`src/rtl/glyph_row_reader.sv`:
```
// Read-side master for a 1-bit glyph ROM: walks GLYPH_H rows of GLYPH_W columns,
// packs each row MSB-first and presents it downstream one row at a time.
module glyph_row_reader #(
  parameter int GLYPH_W = 8,
  parameter int GLYPH_H = 16,
  parameter int ADDR_W  = 7,
  parameter int ROM_LAT = 1
) (
  input  logic               clock,
  input  logic               reset,
  input  logic               start,
  output logic               busy,
  output logic [ADDR_W-1:0]  rom_address,
  input  logic               rom_q,
  output logic [GLYPH_W-1:0] row_data,
  output logic [3:0]         row_index,
  output logic               row_valid,
  input  logic               row_ready,
  output logic               done,
  output logic [2:0]         state_o
);

  localparam int COL_W = $clog2(GLYPH_W);
  localparam int ROW_W = $clog2(GLYPH_H);

  typedef enum logic [2:0] {
    S_IDLE    = 3'd0,
    S_FETCH   = 3'd1,
    S_DRAIN   = 3'd2,
    S_PRESENT = 3'd3,
    S_DONE    = 3'd4
  } state_t;

  // Handshake: a row transfers on any posedge where row_valid and row_ready are
  // both high; row_data/row_index are held unchanged while row_valid waits.

  state_t               state_q;
  logic [ROW_W-1:0]     row_q;
  logic [COL_W-1:0]     col_q;
  logic [COL_W-1:0]     cap_cnt_q;
  logic [GLYPH_W-2:0]   shift_q;
  logic [ROM_LAT:0]     issue_pipe_q;
  logic                 busy_q;
  logic [ADDR_W-1:0]    rom_addr_q;
  logic [GLYPH_W-1:0]   row_data_q;
  logic [3:0]           row_index_q;
  logic                 row_valid_q;
  logic                 done_q;

  logic                 issue_d;
  logic [ADDR_W-1:0]    rom_addr_d;
  logic [ADDR_W-1:0]    next_base_d;
  logic                 capture;
  logic                 cap_last;
  logic                 col_last;
  logic                 row_last;
  logic                 accept;

  assign capture     = issue_pipe_q[ROM_LAT];
  assign cap_last    = (cap_cnt_q == COL_W'(GLYPH_W - 1));
  assign col_last    = (col_q == COL_W'(GLYPH_W - 1));
  assign row_last    = (row_q == ROW_W'(GLYPH_H - 1));
  assign accept      = row_valid_q & row_ready;
  assign next_base_d = ADDR_W'((int'(row_q) + 1) * GLYPH_W);

  // Address issue: each cycle that drives a fresh ROM address also tags the
  // capture pipeline so the matching rom_q bit is picked up ROM_LAT+1 edges later.
  always_comb begin
    issue_d    = 1'b0;
    rom_addr_d = rom_addr_q;
    case (state_q)
      S_IDLE: begin
        if (start) begin
          issue_d    = 1'b1;
          rom_addr_d = '0;
        end
      end
      S_FETCH: begin
        if (!col_last) begin
          issue_d    = 1'b1;
          rom_addr_d = rom_addr_q + ADDR_W'(1);
        end
      end
      S_PRESENT: begin
        if (accept && !row_last) begin
          issue_d    = 1'b1;
          rom_addr_d = next_base_d;
        end
      end
      default: begin
        issue_d    = 1'b0;
        rom_addr_d = rom_addr_q;
      end
    endcase
  end

  always_ff @(posedge clock or posedge reset) begin
    if (reset) begin
      state_q      <= S_IDLE;
      row_q        <= '0;
      col_q        <= '0;
      cap_cnt_q    <= '0;
      shift_q      <= '0;
      issue_pipe_q <= '0;
      busy_q       <= 1'b0;
      rom_addr_q   <= '0;
      row_data_q   <= '0;
      row_index_q  <= '0;
      row_valid_q  <= 1'b0;
      done_q       <= 1'b0;
    end else begin
      issue_pipe_q <= {issue_pipe_q[ROM_LAT-1:0], issue_d};
      rom_addr_q   <= rom_addr_d;
      done_q       <= 1'b0;

      // First captured column shifts toward the MSB as later columns arrive.
      if (capture) begin
        shift_q   <= {shift_q[GLYPH_W-3:0], rom_q};
        cap_cnt_q <= cap_last ? '0 : cap_cnt_q + COL_W'(1);
      end

      case (state_q)
        S_IDLE: begin
          if (start) begin
            busy_q  <= 1'b1;
            row_q   <= '0;
            col_q   <= '0;
            state_q <= S_FETCH;
          end
        end
        S_FETCH: begin
          if (col_last) begin
            state_q <= S_DRAIN;
          end else begin
            col_q <= col_q + COL_W'(1);
          end
        end
        S_DRAIN: begin
          if (capture && cap_last) begin
            row_data_q  <= {shift_q, rom_q};
            row_index_q <= 4'(row_q);
            row_valid_q <= 1'b1;
            state_q     <= S_PRESENT;
          end
        end
        S_PRESENT: begin
          if (accept) begin
            row_valid_q <= 1'b0;
            if (!row_last) begin
              row_q   <= row_q + ROW_W'(1);
              col_q   <= '0;
              state_q <= S_FETCH;
            end else begin
              done_q  <= 1'b1;
              state_q <= S_DONE;
            end
          end
        end
        S_DONE: begin
          busy_q  <= 1'b0;
          state_q <= S_IDLE;
        end
        default: begin
          state_q <= S_IDLE;
        end
      endcase
    end
  end

  assign busy        = busy_q;
  assign rom_address = rom_addr_q;
  assign row_data    = row_data_q;
  assign row_index   = row_index_q;
  assign row_valid   = row_valid_q;
  assign done        = done_q;
  assign state_o     = state_q;

endmodule

```
`config.mk`:
```
export PLATFORM = ihp-sg13g2
export DESIGN_NAME = glyph_row_reader
export DESIGN_NICKNAME = d
export VERILOG_FILES = /design/src/rtl/glyph_row_reader.sv
export SDC_FILE = /design/constraint.sdc
export NUM_CORES = 1
export LEC_CHECK = 0
export BUFFER_PORTS_ARGS = -buffer_cell sg13g2_buf_2
export CORE_MARGIN = 25
export CORE_UTILIZATION = 51
export CTS_CLUSTER_SIZE = 8
export DETAILED_ROUTE_END_ITERATION = 8
export PLACE_DENSITY = 0.8
export SLEW_MARGIN = 10
export SYNTH_ARGS = -nofsm -noshare
export SYNTH_HDL_FRONTEND = slang
export SYNTH_SLANG_ARGS = --single-unit
```
`constraint.sdc`:
```
create_clock -name clock -period 1.13 [get_ports clock]
set_input_delay 0.1695 -clock clock [delete_from_list [all_inputs] [get_ports clock]]
set_output_delay 0.1695 -clock clock [all_outputs]
set_load 0.01 [all_outputs]
```
# Word-level counts from Yosys, hierarchy flattened
# Cells that the tools add are included.
totals:
  inputBits: 5
  out_inout_bits: 25
  wordCells: 79
  register_bits: 44
classes:
  n_addsub: 5
  eq_ne: 14
  reduce_logical: 15
  n_bitwise: 1
  muxes: 32
op_table:
  columns: ["cell", "count"]
  rows:
  - ["two-way mux 3 bit", 10]
  - ["two-way mux 7 bit", 3]
  - ["case mux 7 bit (3 select lines)", 1]
  - ["!= test 2 bit (second input constant)", 7]
  - ["two-way mux 4 bit", 3]
  - ["case mux 3 bit (4 select lines)", 1]
  - ["AND reduction 4 bit", 3]
  - ["equality test 3 bit (second input constant)", 3]
  - ["two-way mux 1 bit", 9]
  - ["case mux 3 bit (3 select lines)", 1]
  - ["adder 4 x 1 -> 4 bit (second input constant)", 2]
  - ["case mux 4 bit (2 select lines)", 1]
  - ["adder 7 x 1 -> 7 bit (second input constant)", 1]
  - ["adder 3 x 1 -> 3 bit (second input constant)", 2]
  - ["equality test 3 x 2 -> 1 bit (second input constant)", 2]
  - ["nonzero test 2 bit", 3]
  - ["AND reduction 5 bit", 1]
  - ["equality test 4 bit (second input constant)", 1]
  - ["case mux 1 bit (2 select lines)", 2]
  - ["AND reduction 2 bit", 2]
  - ["equality test 3 x 1 -> 1 bit (second input constant)", 1]
  - ["logical NOT 3 bit", 1]
  - ["case mux 1 bit (3 select lines)", 1]
  - ["AND reduction 3 bit", 1]
  - ["4 further kinds", 5]

# Depth between registers and ports, before layout
depth:
  ltp_word: 5
  depth_mapped: 6
  depth_no_buf: 5

# Worst setup path before layout
# OpenSTA, ideal clock, no wires.
synth_timing:
  path_type: "register to register"
  start: "reg state_q[1], in the netlist state_o[1]"
  end: "reg row_index_q[0], in the netlist row_index[0]"
  setup_ps: 122
  period_less_slack_ps: 1096
  required_ps: 1008
  setup_slack_ps: 34
  path_stages_with_launch: 5
  t_arrival_ps: 974
  path_buffers: 1
  path_cell_list: "dfrbpq_1 inv_1 nor4_2 buf_2 mux2_1"
synth_via:
  elab_chain_len: 2
synth_rtl:
  columns: ["element", "line_no", "source"]
  rows:
  - ["start, declared", "37", "state_t state_q;"]
  - ["start signal, assigned", "99", "state_q <= S_IDLE;"]
  - ["start signal, assigned", "128", "state_q <= S_FETCH;"]
  - ["start signal, assigned", "133", "state_q <= S_DRAIN;"]
  - ["equality test 3 x 2 -> 1 bit", "122", "case (state_q)"]
  - ["AND reduction 2 bit (no source line)", null, null]
  - ["end signal, assigned", "141", "row_index_q <= 4'(row_q);"]
  - ["end, declared", "46", "logic [3:0] row_index_q;"]
# No other way between the ends.
# A chain may end at the register's enable or synchronous reset.

# Worst setup path after layout
layout_timing:
  start: "reg cap_cnt_q[0]"
  end: "reg row_data_q[7], in the netlist row_data[7]"
layout_via:
  elab_chain_len: 3
layout_rtl:
  columns: ["element", "line_no", "source"]
  rows:
  - ["start, declared", "40", "logic [COL_W-1:0] cap_cnt_q;"]
  - ["start signal, assigned", "119", "cap_cnt_q <= cap_last ? '0 : cap_cnt_q + COL_W'(1);"]
  - ["equality test 3 bit", "60", "assign cap_last = (cap_cnt_q == COL_W'(GLYPH_W - 1));"]
  - ["logical AND 1 bit", "139", "if (capture && cap_last) begin"]
  - ["AND reduction 2 bit (no source line)", null, null]
  - ["end signal, assigned", "140", "row_data_q <= {shift_q, rom_q};"]
  - ["end, declared", "45", "logic [GLYPH_W-1:0] row_data_q;"]
# No other way between the ends.

==> flow_metrics.env <==
export IMPL_ys_ff_latch=44
export IMPL_min_path_type="in2reg"
export IMPL_yosys_top_cells_count="44 x dfrbpq_1, 21 x mux2_1, 16 x o21ai_1"
export IMPL_cp_data_required_time_ns=1.24
export IMPL_drtPass1Iterations=4
export IMPL_numCtsBuffers=9
export IMPL_worst_slew_margin_rel=0.897
export IMPL_dieArea_um2=18300
export IMPL_dr_total_vias=1569
export IMPL_syn_area_per_cell_um2=20.1
export IMPL_yosysMostFrequentCell="dfrbpq_1"
export IMPL_core_region_area_um2=7030
export IMPL_ios=30
export IMPL_fin_crit_sh=0.941
export IMPL_netlist_area_um2=3720
export IMPL_max_freq_mhz=941
export IMPL_ant_nets=0
export IMPL_final_hold_viol_count=0
export IMPL_root_buffer="buf_4"
export IMPL_crit_path_start_kind="flip-flop"
export IMPL_gr_usage_all_layers=0.0507
export IMPL_ys_warn_count=1
export IMPL_overflow=0
export IMPL_syn2layout_area_growth_pct=16.1
export IMPL_path_max_fanout=7
export IMPL_antenna_cells=0
export IMPL_dieWidth_um=135
export IMPL_die_y_um=135
export IMPL_setup_tns_final_ns=0
export IMPL_setup_viol=0
export IMPL_clock_skew_ns=0.00459
export IMPL_antenna_found_initial=0
export IMPL_fp_row_count=22
export IMPL_nNetsFinal=253
export IMPL_wl_per_cell_um=25.7
export IMPL_hold_buffers=0
export IMPL_worstPathArrival_ns=1.17
export IMPL_clk_latency_ns=0.22
export IMPL_hold_slack_ns=0.144
export IMPL_maxCapViolations=0
export IMPL_htreeDepth=3
export IMPL_clock_sinks=44
export IMPL_synth_top_area_share=0.580
export IMPL_tapCellCount=0
export IMPL_synth_cell_type_count=31
export IMPL_start_util=0.529
export IMPL_fillers=351
export IMPL_path_clk_slew_ns=0.05
export IMPL_critical_path_class="reg2reg"
export IMPL_grt_pass1_vias=1607
export IMPL_ir_drop_mv=14.2
export IMPL_dp_hpwl_mm=5.05
export IMPL_syn_num_nets=190
export IMPL_period_needed_ns=1.06
export IMPL_yosysSeqAreaShare=0.580
export IMPL_yosysTopAreaCell="dfrbpq_1"
export IMPL_power_density_nw_per_um2=1160
export IMPL_synth_top_flop_cell="dfrbpq_1"
export IMPL_drt_initial_drc_count=86
export IMPL_cts_max_path_buffers=2
export IMPL_place_congestion=0.508
export IMPL_crit_path_end_kind="flip-flop"
export IMPL_drv_fanout=0
export IMPL_utilization=0.614
export IMPL_wl_mm=6.43
export IMPL_outcome="finished, final reports clean"
export IMPL_viasPerCell=6.28
export IMPL_syn_inst=185
export IMPL_tightest_slew_ns=0.259
export IMPL_route_detailed_drc=0
export IMPL_leakage_nw=195
export IMPL_r2r_slack_ns=0.07
export IMPL_slew_violations=0
export IMPL_grt_max_degree=9
export IMPL_cts_tree="done"
export IMPL_layout_drive_gt1_share=0.200
export IMPL_port_buffers=29
export IMPL_grt_pass1_wl_mm=10.3
export IMPL_synthTopCellsByArea="dfrbpq_1 58%, mux2_1 10%, o21ai_1 3.9%, a221oi_1 2.7%, nor3_1 2.2%"
worst max-delay path, cell delays in order (launching register included):
cell and delay [ns]:
dfrbpq_1 0.22, nand4_1 0.17, nor4_2 0.14, buf_1 0.21, mux2_1 0.20
repair_timing:
item	in CTS	in global routing
pin swaps	0	2
setup buffers	0	4
setup endpoints to repair	1	21
gates resized for setup	1	3
final timing paths:
check | from | end | depth (start not counted)
max | cap_cnt_q[0]$_DFFE_PP0P_ | row_data[7]$_DFFE_PP0P_ | 4
min | rom_q | row_data[0]$_DFFE_PP0P_ | 2
max reg2reg | cap_cnt_q[0]$_DFFE_PP0P_ | row_data[7]$_DFFE_PP0P_ | 4
min reg2reg | issue_pipe_q[0]$_DFF_PP0_ | issue_pipe_q[1]$_DFF_PP0_ | 0
max in group asynchronous | reset | rom_address[5]$_DFFE_PP0P_ | 3
min in group asynchronous | reset | issue_pipe_q[0]$_DFF_PP0_ | 2
power by group:
part / switching (mW) / internal, mW / total [mW]
sequential: 0.264 / 2.83 / 3.09
combinational: 0.639 / 0.649 / 1.29
clock: 0.336 / 0.303 / 0.639
total: 1.24 / 3.78 / 5.02
sequential cells by signal (all words and copies together) (netlist names):
| register | flops |
|---|---|
| col_q | 3 |
| row_data | 8 |
| row_index | 4 |
| row_valid | 1 |
| issue_pipe_q | 2 |
| state_o | 3 |
| row_q | 4 |
| done | 1 |
| busy | 1 |
| shift_q | 7 |
| rom_address | 7 |
| cap_cnt_q | 3 |
final cells by class:
cell class	instances	area, um2	share of cell area
timing repair buffer	60	510	0.118
sequential	44	2160	0.500
clock inverter	4	21.8	0.00504
inverter	12	72.6	0.0168
multi-input combinational	121	1420	0.330
clock buffer	9	131	0.0303
cells by family after synthesis:
family / synth area share
xor+xnor: 0.0273
compound gates: 0.0951
mux: 0.102
flops: 0.580
simple gates: 0.156
buf+inv: 0.0395
placed cells by master, fill, tap and decap left out, types with 5 or more instances in the layout:
| cell | n |
|---|---|
| nor3_1 | 9 |
| inv_1 | 14 |
| buf_4 | 9 |
| nand3_1 | 8 |
| mux2_1 | 21 |
| nand2_1 | 11 |
| buf_2 | 32 |
| buf_1 | 27 |
| nand4_1 | 5 |
| xnor2_1 | 5 |
| a221oi_1 | 7 |
| nor2_1 | 6 |
| dfrbpq_1 | 42 |
| o21ai_1 | 16 |
routing by layer:
layer	global-route usage	routed length [um]	share of wire
Metal4	0	203	0.032
Metal2	0.129	3390	0.53
Metal3	0.0799	2840	0.44
Metal5	0	0	0
through the flow:
step	total power, mW	setup WS [ns]	area [um2]	std cells
2_1_floorplan	3.91	0.0341	3720	185
3_3_place_gp	4.34	0.0636	4120	233
3_5_place_dp	4.39	0.0114	4120	233
4_1_cts	5.03	0.0120	4280	246
5_1_grt	5.32	-0.000759	4320	250
6_report	5.02	0.0668	4320	250
Note: power is estimated with default switching activity, not from simulation.
